File: config.mk
export PLATFORM = ihp-sg13g2
export DESIGN_NAME = draw_sequencer
export DESIGN_NICKNAME = d
export VERILOG_FILES = /design/src/rtl/draw_sequencer.sv
export SDC_FILE = /design/constraint.sdc
export NUM_CORES = 1
export LEC_CHECK = 0
export BUFFER_PORTS_ARGS = -buffer_cell sg13g2_buf_2
export CELL_PAD_IN_SITES_DETAIL_PLACEMENT = 2
export CELL_PAD_IN_SITES_GLOBAL_PLACEMENT = 2
export CORE_MARGIN = 30
export CORE_UTILIZATION = 35
export CTS_BUF_LIST = sg13g2_buf_2 sg13g2_buf_4 sg13g2_buf_8
export CTS_CLUSTER_DIAMETER = 80
export DETAILED_ROUTE_END_ITERATION = 7
export PLACE_DENSITY = 0.78
export REMOVE_ABC_BUFFERS = 1
export SYNTH_ARGS = -nofsm -noshare
export SYNTH_HDL_FRONTEND = slang
export SYNTH_SLANG_ARGS = --single-unit
File: constraint.sdc
create_clock -name clock -period 3.9 [get_ports clock]
set_input_delay 0.195 -clock clock [delete_from_list [all_inputs] [get_ports clock]]
set_output_delay 0.195 -clock clock [all_outputs]
set_load 0.03 [all_outputs]
File: src/rtl/draw_sequencer.sv
// draw_sequencer: drives a VGA-style pixel writer through an optional full
// screen clear sweep (160x120) followed by a BOX_W x BOX_H filled box, then
// pulses done for one cycle.
//
// Build option: define CLEAR_PHASE_EN to include the clear sweep (CLEAR state
// and its raster counters). When the macro is left undefined, the sequencer
// goes from IDLE straight to BOX.
module draw_sequencer #(
  parameter int unsigned BOX_W        = 4,
  parameter int unsigned BOX_H        = 4,
  parameter logic [2:0]  CLEAR_COLOUR = 3'b000
) (
  input  logic       clock,
  input  logic       reset_n,
  input  logic       start,
  input  logic [7:0] box_x,
  input  logic [6:0] box_y,
  input  logic [2:0] box_colour,
  output logic [7:0] x_out,
  output logic [6:0] y_out,
  output logic [2:0] colour_out,
  output logic       plot,
  output logic       busy,
  output logic       done
);

  typedef enum logic [1:0] {
    IDLE  = 2'd0,
    CLEAR = 2'd1,
    BOX   = 2'd2,
    DONE  = 2'd3
  } state_t;

  // Screen geometry and box extents. Counters are 5 bits so a 16-pixel box
  // edge (offset 15) fits with headroom.
  localparam logic [7:0] SCR_X_LAST = 8'd159;
  localparam logic [6:0] SCR_Y_LAST = 7'd119;
  localparam logic [8:0] SCR_W      = 9'd160;
  localparam logic [7:0] SCR_H      = 8'd120;
  localparam logic [4:0] DX_LAST    = 5'(BOX_W - 1);
  localparam logic [4:0] DY_LAST    = 5'(BOX_H - 1);

  state_t     state_q, state_d;

  // Box parameters captured when a frame is accepted; frozen for the frame.
  logic [7:0] bx_q, bx_d;
  logic [6:0] by_q, by_d;
  logic [2:0] bc_q, bc_d;

  // Offset of the box pixel currently on the outputs.
  logic [4:0] dx_q, dx_d;
  logic [4:0] dy_q, dy_d;

  // Registered pixel outputs.
  logic [7:0] x_q, x_d;
  logic [6:0] y_q, y_d;
  logic [2:0] col_q, col_d;
  logic       plot_q, plot_d;

  // Next box pixel position, widened so off-screen pixels never wrap back
  // onto the visible area.
  logic       emit_box;
  logic [8:0] px;
  logic [7:0] py;

`ifdef CLEAR_PHASE_EN
  // Raster position of the clear pixel currently on the outputs.
  logic [7:0] cx_q, cx_d;
  logic [6:0] cy_q, cy_d;
`endif

  // Next-state and next-output logic; outputs are registered from the _d values
  // so each pixel appears in the cycle following the edge that selects it.
  always_comb begin
    state_d  = state_q;
    bx_d     = bx_q;
    by_d     = by_q;
    bc_d     = bc_q;
    dx_d     = dx_q;
    dy_d     = dy_q;
    x_d      = x_q;
    y_d      = y_q;
    col_d    = col_q;
    plot_d   = 1'b0;
    emit_box = 1'b0;
    px       = '0;
    py       = '0;
`ifdef CLEAR_PHASE_EN
    cx_d     = cx_q;
    cy_d     = cy_q;
`endif

    case (state_q)
      IDLE: begin
        if (start) begin
          bx_d = box_x;
          by_d = box_y;
          bc_d = box_colour;
          dx_d = '0;
          dy_d = '0;
`ifdef CLEAR_PHASE_EN
          state_d = CLEAR;
          cx_d    = '0;
          cy_d    = '0;
          x_d     = '0;
          y_d     = '0;
          col_d   = CLEAR_COLOUR;
          plot_d  = 1'b1;
`else
          state_d  = BOX;
          emit_box = 1'b1;
`endif
        end
      end

`ifdef CLEAR_PHASE_EN
      CLEAR: begin
        if (cx_q == SCR_X_LAST) begin
          cx_d = '0;
          if (cy_q == SCR_Y_LAST) begin
            cy_d     = '0;
            dx_d     = '0;
            dy_d     = '0;
            state_d  = BOX;
            emit_box = 1'b1;
          end else begin
            cy_d = cy_q + 7'd1;
          end
        end else begin
          cx_d = cx_q + 8'd1;
        end
        if (state_d == CLEAR) begin
          x_d    = cx_d;
          y_d    = cy_d;
          col_d  = CLEAR_COLOUR;
          plot_d = 1'b1;
        end
      end
`endif

      BOX: begin
        if (dx_q == DX_LAST) begin
          dx_d = '0;
          if (dy_q == DY_LAST) begin
            dy_d    = '0;
            state_d = DONE;
          end else begin
            dy_d     = dy_q + 5'd1;
            emit_box = 1'b1;
          end
        end else begin
          dx_d     = dx_q + 5'd1;
          emit_box = 1'b1;
        end
      end

      DONE: begin
        state_d = IDLE;
      end

      default: begin
        state_d = IDLE;
      end
    endcase

    // Box pixels off the visible screen still take their cycle but do not plot.
    if (emit_box) begin
      px     = {1'b0, bx_d} + 9'(dx_d);
      py     = {1'b0, by_d} + 8'(dy_d);
      x_d    = px[7:0];
      y_d    = py[6:0];
      col_d  = bc_d;
      plot_d = (px < SCR_W) && (py < SCR_H);
    end
  end

  // State, latches, counters and output registers; reset clears everything.
  always_ff @(posedge clock) begin
    if (!reset_n) begin
      state_q <= IDLE;
      bx_q    <= '0;
      by_q    <= '0;
      bc_q    <= '0;
      dx_q    <= '0;
      dy_q    <= '0;
      x_q     <= '0;
      y_q     <= '0;
      col_q   <= '0;
      plot_q  <= 1'b0;
`ifdef CLEAR_PHASE_EN
      cx_q    <= '0;
      cy_q    <= '0;
`endif
    end else begin
      state_q <= state_d;
      bx_q    <= bx_d;
      by_q    <= by_d;
      bc_q    <= bc_d;
      dx_q    <= dx_d;
      dy_q    <= dy_d;
      x_q     <= x_d;
      y_q     <= y_d;
      col_q   <= col_d;
      plot_q  <= plot_d;
`ifdef CLEAR_PHASE_EN
      cx_q    <= cx_d;
      cy_q    <= cy_d;
`endif
    end
  end

  assign x_out      = x_q;
  assign y_out      = y_q;
  assign colour_out = col_q;
  assign plot       = plot_q;
  assign busy       = (state_q != IDLE);
  assign done       = (state_q == DONE);

endmodule
==> run_results.csv, run 1 <==
group,metric,value,unit
outcome,status,"complete, no violations",
synthesis,yosysWarningCount,1,
timing,period_share,50.95,%
floorplanning,tap_cells,0,
routing,vias_per_cell,5.576,
timing,tns,0,ns
synthesis,syn_area_per_cell,15.79,sq um
finish,fillCellCount,1028,
clock_tree,clk_pin_slew,0.05,ns
routing,drt_iter0_markers,110,
synthesis,netlist_top_cells_area,"dfrbpq_1 (46%), nand2_1 (4.9%), a21oi_1 (4.9%)",
setup_path,cpMaxStageDelayCell,"dfrbpq_1",
placed_design,dp_hpwl,9411,microns
synthesis,synth_cell_type_count,34,
routing,route.metal4.wl,31,microns
routing,wire_per_inst,26.95,microns
global_route,grt_max_degree,9,
routing,antenna_left,0,
finish,area_delta_synth_final,15.78,%
clock_tree,cts_buffers,9,
global_route,gr-usage-all-layers,4.842,%
clock_tree,hold_buffers,0,
timing,drv_fanout,0,
timing,fmaxAchievable,0.5033,GHz
timing,hold_violations,0,
setup_path,crit_arrival,2.11,ns
timing,slew_headroom,83.78,%
global_route,grt_pass1_vias,2710,
setup_path,path_max_fanout,8,
clock_tree,insertion_delay,0.24,ns
clock_tree,clkSinkCount,49,
setup_path,path_cells,"nand3b_1 > nor4_1 > mux2_2 > nand3_1 > o21ai_1 > o21ai_1 > a21o_1 > a21o_1 > nand3_1",
job,cap_violations,0,
global_route,grt_pass1_wl,18390,microns
clock_tree,cts_setup_buffers,0,
timing,slew_violations,0,
floorplanning,die_w,182.0,microns
placed_design,portBuffers,41,
finish,drive_above_1_share,14.68,%
setup_path,cp_slowest_stage_delay,0.28,ns
timing,setup_violations,0,
routing,metal2_length,7057,microns
synthesis,ys_ff_latch,49,
routing,totalWireLength,11750,microns
floorplanning,core,14690,sq um
setup_path,cp.required,4.02,ns
setup_path,critPathBufInv,0,
setup_path,worstSetupEndpointType,"register",
finish,stdcell_area,6031,sq um
power,ir_worst_vdd,1.473,mV
synthesis,synth_top_cell_area_share,46.08,%
setup_path,cp_top_family,"simple AND/OR/NAND/NOR gates",
finish,n_antenna_cell,0,
synthesis,synthFlopType,"dfrbpq_1",
placed_design,placed_area,5862,sq um
synthesis,synth_seq_area_share,46.08,%
clock_tree,clockRootBuffer,"buf_4",
clock_tree,cts_tree,"built",
synthesis,postSynthCellCount,330,
clock_tree,max-clock-path-buffers,2,
routing,firstDrtPassIters,4,
floorplanning,die_area,33120,sq um
global_route,antenna_found_initial,0,
hold_path,hold_class,"primary input to register",
synthesis,synthesis.area,5209,sq um
placed_design,place_ws,1.925,ns
timing,finalClockSkew,0.005274,ns
timing,worst_pin_slew,0.4068,ns
floorplanning,ios,42,
setup_path,worstSetupPathType,"register to register",
routing,drc,0,
clock_tree,h-tree-depth,3,
finish,layout_common_cells,"dfrbpq_1 (49), tiehi (49), buf_2 (41), nand2_1 (35), nor2_1 (29)",
timing,setup_ws,1.913,ns
routing,route.metal3.wl,4663,microns
finish,fin_nets,452,
timing,rsz0062_at_grt,"no",
floorplanning,fp.dieH,182.0,microns
global_route,overflow,0,
placed_design,place_congestion,0.4935,
power,p_leak,546.3,nW
power,powerDensity,182.4,nW/um^2
setup_path,r2r_setup_slack,1.91,ns
clock_tree,post_cts_resized,0,
routing,via_count,2431,
floorplanning,row_count,32,
setup_path,critPathLaunchType,"register",
floorplanning,initial_core_util,35.46,%
timing,fin_crit,1.987,ns
synthesis,synth_area_leader_cell,"dfrbpq_1",
cell families after synthesis:
group / count (synthesis) / synth area share (%)
AO/OA/AOI/OAI: 63 / 12.43
XOR/XNOR: 19 / 5.294
buffers and inverters: 29 / 5.016
flip-flops: 49 / 46.08
multiplexers: 15 / 5.364
other: 1 / 0.1393
AND/OR/NAND/NOR: 154 / 25.67
stage by stage:
stage               utilization (%)  std cells  power (mW)  hold WS (ns)
floorplan                         -        362      0.8368        0.2778
global placement              39.91        420      0.8927        0.2851
detailed placement            39.91        420      0.8969        0.2791
CTS                           41.06        436       1.111        0.1316
global route                  41.06        436       1.147        0.1309
finish                        41.06        436       1.100        0.1408
layout make-up:
type,instances,area [sq um],area share (%)
multi-input combinational,251,2540,42.12
inverter,13,70.76,1.173
clock buffer,9,130.6,2.166
tie,49,355.6,5.897
timing repair buffer,58,495.3,8.213
clock inverter,7,38.10,0.6318
sequential,49,2400,39.80
report_power, final:
part / internal (mW) / total [mW] / switching [mW]
registers: 0.716 / 0.726 / 0.00997
clock network: 0.0907 / 0.215 / 0.124
logic: 0.0592 / 0.159 / 0.0994
total: 0.866 / 1.10 / 0.233
cell usage after synthesis (all sizes together) (4+ instances only):
master / number
a21o: 6
a21oi: 31
a221oi: 6
and2: 21
buf: 16
dfrbpq: 49
inv: 13
mux2: 15
nand2: 35
nand2b: 4
nand3: 13
nor2: 31
nor2b: 6
nor3: 21
o21ai: 17
or2: 12
xnor2: 13
xor2: 6
flip-flops by register name (all words and copies together) (netlist names):
signal and count:
by_q 7, x_out 8, dx_q 5, bx_q 8, state_q 2, dy_q 5
y_out 7, colour_out 3, plot 1, bc_q 3
worst paths after layout:
path	end	from	cells past startpoint
worst min-delay path	bc_q[2]$_SDFF_PN0_	box_colour[2]	3
worst min register to register	x_out[6]$_SDFFE_PN0P_	x_out[6]$_SDFFE_PN0P_	2
worst max-delay path	y_out[5]$_SDFFE_PN0P_	dx_q[0]$_SDFF_PN0_	9
worst max register to register	y_out[5]$_SDFFE_PN0P_	dx_q[0]$_SDFF_PN0_	9
worst reg2reg max path, delay by kind of cell (launching register included):
family             cells  stage delay [ns]
and+or+nand+nor        4             0.71
muxes                  1             0.25
AOI/OAI and AO/OA      4             0.65
DFF                    1             0.28
metal layers:
metal	global-route usage, %	up-vias	share of wire, %
Metal2	13.07	1110	60
Metal4	0	0	0.26
Metal5	0	-	0
Metal3	6.986	8	40
Metal1	-	1313	-
Power figures use the tool's default switching activity.
==> run 2: changes to the inputs <==
Settings changed: ABC_AREA set to 1, PLACE_DENSITY 0.78 to 0.8.
Clock period 3.9 ns to 1.9 ns, I/O delays scaled along.
==> run 2 against run 1 <==
Sequential share of layout area decreased by 0.58 points. Utilization increased by 5.1 points. Die area decreased by 5.0%. Synthesized cell count decreased by 1.5%. Largest cell class is now flip-flops and latches. Wire length decreased by 1.5%. Total power increased by 120%. Hold slack got worse by 0.061 ns. Clock power increased by 100%. Sequential power increased by 110%. Clock skew about the same. Clock-buffer cell count unchanged. Critical path depth increased by 9.
==> run_results.csv, run 2 <==
group,metric,value,unit
routing,drc,0,
power,ir_worst_vdd,3.254,mV
clock_tree,insertion_delay,0.24,ns
synthesis,synthFlopType,"dfrbpq_1",
finish,final_common_cell,"tiehi",
setup_path,cp.required,2.02,ns
timing,hold_violations,0,
clock_tree,clockRootBuffer,"buf_4",
finish,n_antenna_cell,0,
job,cap_violations,0,
power,powerDensity,388.2,nW/um^2
floorplanning,initial_core_util,36.30,%
setup_path,reg2reg_depth,18,
global_route,gr-usage-all-layers,4.650,%
finish,final_core_util,46.19,%
setup_path,worstSetupEndpointType,"register",
setup_path,worstSetupPathType,"register to register",
finish,area_delta_synth_final,27.25,%
timing,slew_headroom,89.72,%
hold_path,worstHoldStart,"reset_n",
global_route,grt_pass1_vias,2558,
routing,wire_per_inst,24.48,microns
setup_path,r2r_setup_slack,0.0004,ns
synthesis,synth_cell_type_count,27,
timing,finalClockSkew,0.005445,ns
placed_design,dp_hpwl,8557,microns
routing,totalWireLength,11580,microns
floorplanning,core,13280,sq um
synthesis,synthesis.area,4821,sq um
synthesis,synth_seq_area_share,49.79,%
synthesis,postSynthCellCount,325,
clock_tree,clk_pin_slew,0.05,ns
timing,period_share,99.98,%
setup_path,path_max_fanout,6,
hold_path,worstHoldPathCells,3,
finish,fillCellCount,915,
routing,via_count,2406,
synthesis,synthMostInstantiatedCell,"dfrbpq_1",
finish,layout_common_cells,"tiehi (49), dfrbpq_1 (46), buf_1 (46), buf_2 (45), o21ai_1 (42)",
synthesis,netlist_top_cells_area,"dfrbpq_1 (50%), o21ai_1 (7.9%), nand2_1 (5.4%)",
clock_tree,clkSinkCount,49,
finish,fin_nets,489,
synthesis,syn_area_per_cell,14.83,sq um
finish,fin_cells,473,
clock_tree,cts_tree,"built",
finish,regArea,2406,sq um
hold_path,hold_class,"primary input to register",
finish,multi_input_area,2183,sq um
finish,drive_above_1_share,22.41,%
floorplanning,fp.dieH,177.4,microns
timing,tns,0,ns
clock_tree,h-tree-depth,3,
power,total_power,2.381,mW
placed_design,portBuffers,41,
timing,fmaxAchievable,0.5264,GHz
synthesis,synth_top_cell_area_share,49.79,%
floorplanning,row_count,30,
global_route,grt_pass1_wl,16520,microns
setup_path,critPathLaunchType,"register",
routing,firstDrtPassIters,4,
hold_path,hold_end,"by_q[5]$_SDFF_PN0_",
setup_path,rr_endpoint,"plot$_SDFF_PN0_",
timing,worst_pin_slew,0.2578,ns
timing,fin_crit,1.900,ns
timing,setup_violations,0,
placed_design,dp.cells,420,
global_route,antenna_found_initial,0,
outcome,status,"complete, no violations",
placed_design,place_congestion,0.4758,
clock_tree,cts_buffers,9,
floorplanning,tap_cells,0,
clock_tree,max-clock-path-buffers,2,
synthesis,yosysWarningCount,1,
routing,drt_iter0_markers,98,
floorplanning,die_area,31460,sq um
timing,drv_fanout,0,
synthesis,yosys-top-cells-count,"dfrbpq_1 (49), o21ai_1 (42), nand2_1 (36), nor2_1 (36), inv_1 (32)",
timing,slew_violations,0,
routing,vias_per_cell,5.087,
power,p_leak,460.4,nW
setup_path,r2r-start,"state_q[0]$_SDFFE_PN0P_",
global_route,overflow,0,
floorplanning,die_w,177.4,microns
setup_path,crit_arrival,2.02,ns
routing,antenna_left,0,
global_route,grt_max_degree,9,
floorplanning,ios,42,
synthesis,synth_area_leader_cell,"dfrbpq_1",
synthesis,ys_ff_latch,49,
[run 2: how the worst max path moves through the flow]
stage | from | slack, ns | endpoint
2_1_floorplan | state_q[1]$_SDFFE_PN0P_ | 0.19 | plot$_SDFF_PN0_
3_3_place_gp | state_q[1]$_SDFFE_PN0P_ | 0.12 | plot$_SDFF_PN0_
3_5_place_dp | state_q[1]$_SDFFE_PN0P_ | 0.01 | plot$_SDFF_PN0_
4_1_cts | state_q[1]$_SDFFE_PN0P_ | 0.01 | plot$_SDFF_PN0_
5_1_grt | state_q[0]$_SDFFE_PN0P_ | -0.14 | plot$_SDFF_PN0_
6_report | state_q[0]$_SDFFE_PN0P_ | 0.0004 | plot$_SDFF_PN0_
[run 2: per-layer routing]
layer | track usage (%) | wire (microns)
Metal2 | 12.14 | 6948
Metal3 | 7.016 | 4541
Metal4 | 0 | 88
Metal5 | 0 | 0
[run 2: metrics by stage]
step / cell area (sq um) / setup slack (ns) / hold slack (ns)
final: 6134 / 0.0003955 / 0.07991
after global routing: 6134 / -0.1437 / 0.08124
after CTS: 5763 / 0.01389 / 0.07505
after detailed placement: 5592 / 0.01463 / 0.3260
after global placement: 5592 / 0.1226 / 0.3225
after floorplan: 5080 / 0.1888 / 0.1821
[run 2: timing repair]
item	CTS	global route
endpoints found under the hold margin	0	0
endpoints found under the setup margin	1	6
setup buffers	0	37
pin swaps	0	23
hold buffers	0	0
resized for setup	1	22
[run 2: layout make-up]
class                      count  share of cell area [%]
tie                           49                   5.797
clock inverter                 7                  0.6211
clock buffer                   9                   2.130
sequential                    49                   39.22
timing repair buffer          95                   13.34
inverter                      35                   3.313
multi-input combinational    229                   35.58
[run 2: kinds of logic after synthesis]
group	synth area share (%)
simple gates	25.97
compound gates	13.21
flops	49.79
buf+inv	6.059
xor+xnor	4.817
other cells	0.1505
[run 2: report_power, final]
part,internal (mW),switching (mW)
Clock,0.186,0.250
Combinational,0.156,0.259
Sequential,1.50,0.0267
Total,1.85,0.535
[run 2: worst max-delay path, cell delays in order, from the launching register on]
cell	delay (ns)
dfrbpq_2	0.23
nor2_2	0.10
nand2_2	0.09
buf_8	0.10
buf_1	0.07
o21ai_1	0.15
nand2_1	0.14
a21oi_2	0.12
nand2_2	0.07
nand3_1	0.09
nand2_2	0.09
nand2_2	0.04
nand2_2	0.07
nand3_1	0.08
buf_1	0.09
inv_1	0.04
a21oi_2	0.06
nand3_1	0.07
nor2_1	0.07
==> run 3: changes to the inputs <==
Settings changed: BUFFER_PORTS_ARGS -buffer_cell sg13g2_buf_2 to unset, DONT_BUFFER_PORTS set to 1, PLACE_DENSITY 0.8 to 0.77.
Clock period 1.9 ns to 1.7 ns, I/O delays scaled along.
==> run 3 against run 2 <==
The run now ends with setup timing unresolved. Total power is 10% higher. Die area did not move. Final cell count is 5.9% lower. Fmax grew 6.4%. Wire length rose by 0.23%. Critical path depth up 1. Largest cell class unchanged. Highest routed layer unchanged.
==> run_results.csv, run 3 (synthesized netlist as in run 2, its figures left out) <==
group,metric,value,unit
floorplanning,initial_core_util,36.30,%
floorplanning,tap_cells,0,
power,powerDensity,443.6,nW/um^2
setup_path,cp.required,1.82,ns
setup_path,path_max_fanout,7,
power,ir_worst_vdd,6.264,mV
floorplanning,die_w,177.4,microns
outcome,status,"finished, violations left",
placed_design,place_ws,-0.1051,ns
floorplanning,core,13280,sq um
clock_tree,cts_buffers,9,
routing,drt_iter0_markers,75,
global_route,grt_pass1_vias,2495,
finish,area_delta_synth_final,22.58,%
hold_path,hold_class,"primary input to register",
placed_design,place_congestion,0.4881,
outcome,failed_checks,"setup timing",
floorplanning,row_count,30,
global_route,grt_max_degree,22,
finish,drive_above_1_share,17.53,%
timing,fin_crit,1.786,ns
setup_path,crit_arrival,1.90,ns
floorplanning,ios,42,
setup_path,rr_endpoint,"plot$_SDFF_PN0_",
clock_tree,max-clock-path-buffers,2,
clock_tree,clkSinkCount,49,
finish,layout_common_cells,"buf_1 (53), tiehi (49), dfrbpq_1 (45), o21ai_1 (42), inv_1 (35)",
power,p_leak,470.4,nW
clock_tree,h-tree-depth,3,
timing,holdWs,0.02288,ns
timing,setup_violations,1,
finish,n_antenna_cell,0,
setup_path,worstSetupPathType,"register to register",
timing,slew_violations,0,
global_route,antenna_found_initial,0,
setup_path,cpMaxStageDelayCell,"dfrbpq_2",
routing,antenna_left,0,
setup_path,path_cells,"nor2_2 > nand2_2 > buf_8 > o21ai_1 > buf_1 > nor2_2 > a21oi_2 > nand2_2 > nand3_1 > nand2_2 > nand2_2 > nand2_2 > nand2_1 > nand2_1 > nand2_1 > nand2_1 > nand2_1 > nand3_1 > nor2_1",
routing,vias_per_cell,5.238,
clock_tree,clockRootBuffer,"buf_4",
floorplanning,fp.dieH,177.4,microns
finish,final_core_util,44.49,%
finish,final_common_cell,"buf_1",
setup_path,r2r-start,"state_q[1]$_SDFFE_PN0P_",
timing,finalClockSkew,0.009221,ns
setup_path,critPathLaunchType,"register",
setup_path,cp_slowest_stage_delay,0.22,ns
timing,drv_fanout,0,
clock_tree,insertion_delay,0.24,ns
global_route,overflow,0,
global_route,grt_pass1_wl,16790,microns
global_route,gr-usage-all-layers,4.765,%
routing,via_count,2331,
setup_path,reg2reg_depth,19,
routing,totalWireLength,11610,microns
timing,worst_pin_slew,0.2427,ns
clock_tree,clk_pin_slew,0.05,ns
setup_path,cp_top_family,"simple AND/OR/NAND/NOR gates",
placed_design,dp_hpwl,8189,microns
setup_path,worstSetupEndpointType,"register",
timing,rsz0062_at_grt,"yes",
hold_path,worstHoldPathCells,4,
placed_design,portBuffers,0,
clock_tree,cts_tree,"built",
setup_path,startpoint,"state_q[1]$_SDFFE_PN0P_",
timing,tns,-0.08579,ns
floorplanning,die_area,31460,sq um
routing,wire_per_inst,26.08,microns
setup_path,r2r_setup_slack,-0.09,ns
timing,hold_violations,0,
hold_path,hold_end,"plot$_SDFF_PN0_",
setup_path,critPathBufInv,2,
job,cap_violations,0,
timing,slew_headroom,90.32,%
routing,firstDrtPassIters,4,
routing,drc,0,
hold_path,worstHoldStart,"reset_n",
finish,fillCellCount,922,
finish,fin_nets,461,
timing,fmaxAchievable,0.5600,GHz
power,total_power,2.622,mW
timing,period_share,105.0,%
timing,setup_ws,-0.08579,ns
run 3: cell count changes in the layout (fill, tap and decap cells not counted), moves of 2 or more:
| cell | change |
|---|---|
| a21oi_2 | +3 |
| inv_1 | -4 |
| buf_2 | -35 |
| inv_2 | +4 |
| a21oi_1 | -3 |
| buf_4 | -2 |
| buf_1 | +7 |
run 3: power breakdown:
part	total [mW]	switching [mW]	internal (mW)
combinational	0.351	0.214	0.137
sequential	1.77	0.0919	1.68
clock	0.498	0.289	0.208
total	2.62	0.596	2.03
run 3: final cells by class:
class / count / area [sq um] / share of cell area, %
clock inverter: 7 / 38.10 / 0.6448
clock buffer: 9 / 130.6 / 2.211
sequential: 49 / 2408 / 40.74
tie: 49 / 355.6 / 6.018
inverter: 35 / 217.7 / 3.684
timing repair buffer: 67 / 562.5 / 9.518
multi-input combinational: 229 / 2197 / 37.18
run 3: worst min-delay path: stages:
cell	delay (ns)
nand2_1	0.03
a21oi_1	0.03
nand3_1	0.04
nor2_1	0.04
run 3: timing repair:
| action | 4_1_cts | 5_1_grt |
|---|---|---|
| resized for setup | 7 | 29 |
| setup endpoints to repair | 3 | 5 |
| hold buffers | 1 | 0 |
| pin swaps | 12 | 24 |
| hold endpoints to repair | 21 | 0 |
| cloned | 0 | 0 |
| setup buffers | 13 | 25 |
run 3: per-stage QoR:
| step | instances | instance area (sq um) |
|---|---|---|
| 5_1_grt | 445 | 5910 |
| 3_5_place_dp | 388 | 5291 |
| 2_1_floorplan | 362 | 5080 |
| 6_report | 445 | 5910 |
| 4_1_cts | 418 | 5599 |
| 3_3_place_gp | 388 | 5291 |
run 3: worst max path at each step:
stage                                 end  slack (ns)  cells after the start
after global routing      plot$_SDFF_PN0_       -0.24                     19
final                     plot$_SDFF_PN0_       -0.09                     19
after global placement    plot$_SDFF_PN0_       -0.04                     16
after CTS                 plot$_SDFF_PN0_       -0.01                     18
after floorplan           plot$_SDFF_PN0_       -0.01                     17
after detailed placement  plot$_SDFF_PN0_       -0.11                     16
run 3: routing by layer:
metal | track usage (%) | share of wire (%) | routed length (microns)
Metal2 | 12.02 | 59 | 6802
Metal3 | 7.526 | 41 | 4772
Metal4 | 0 | 0.26 | 30
Metal5 | 0 | 0 | 0
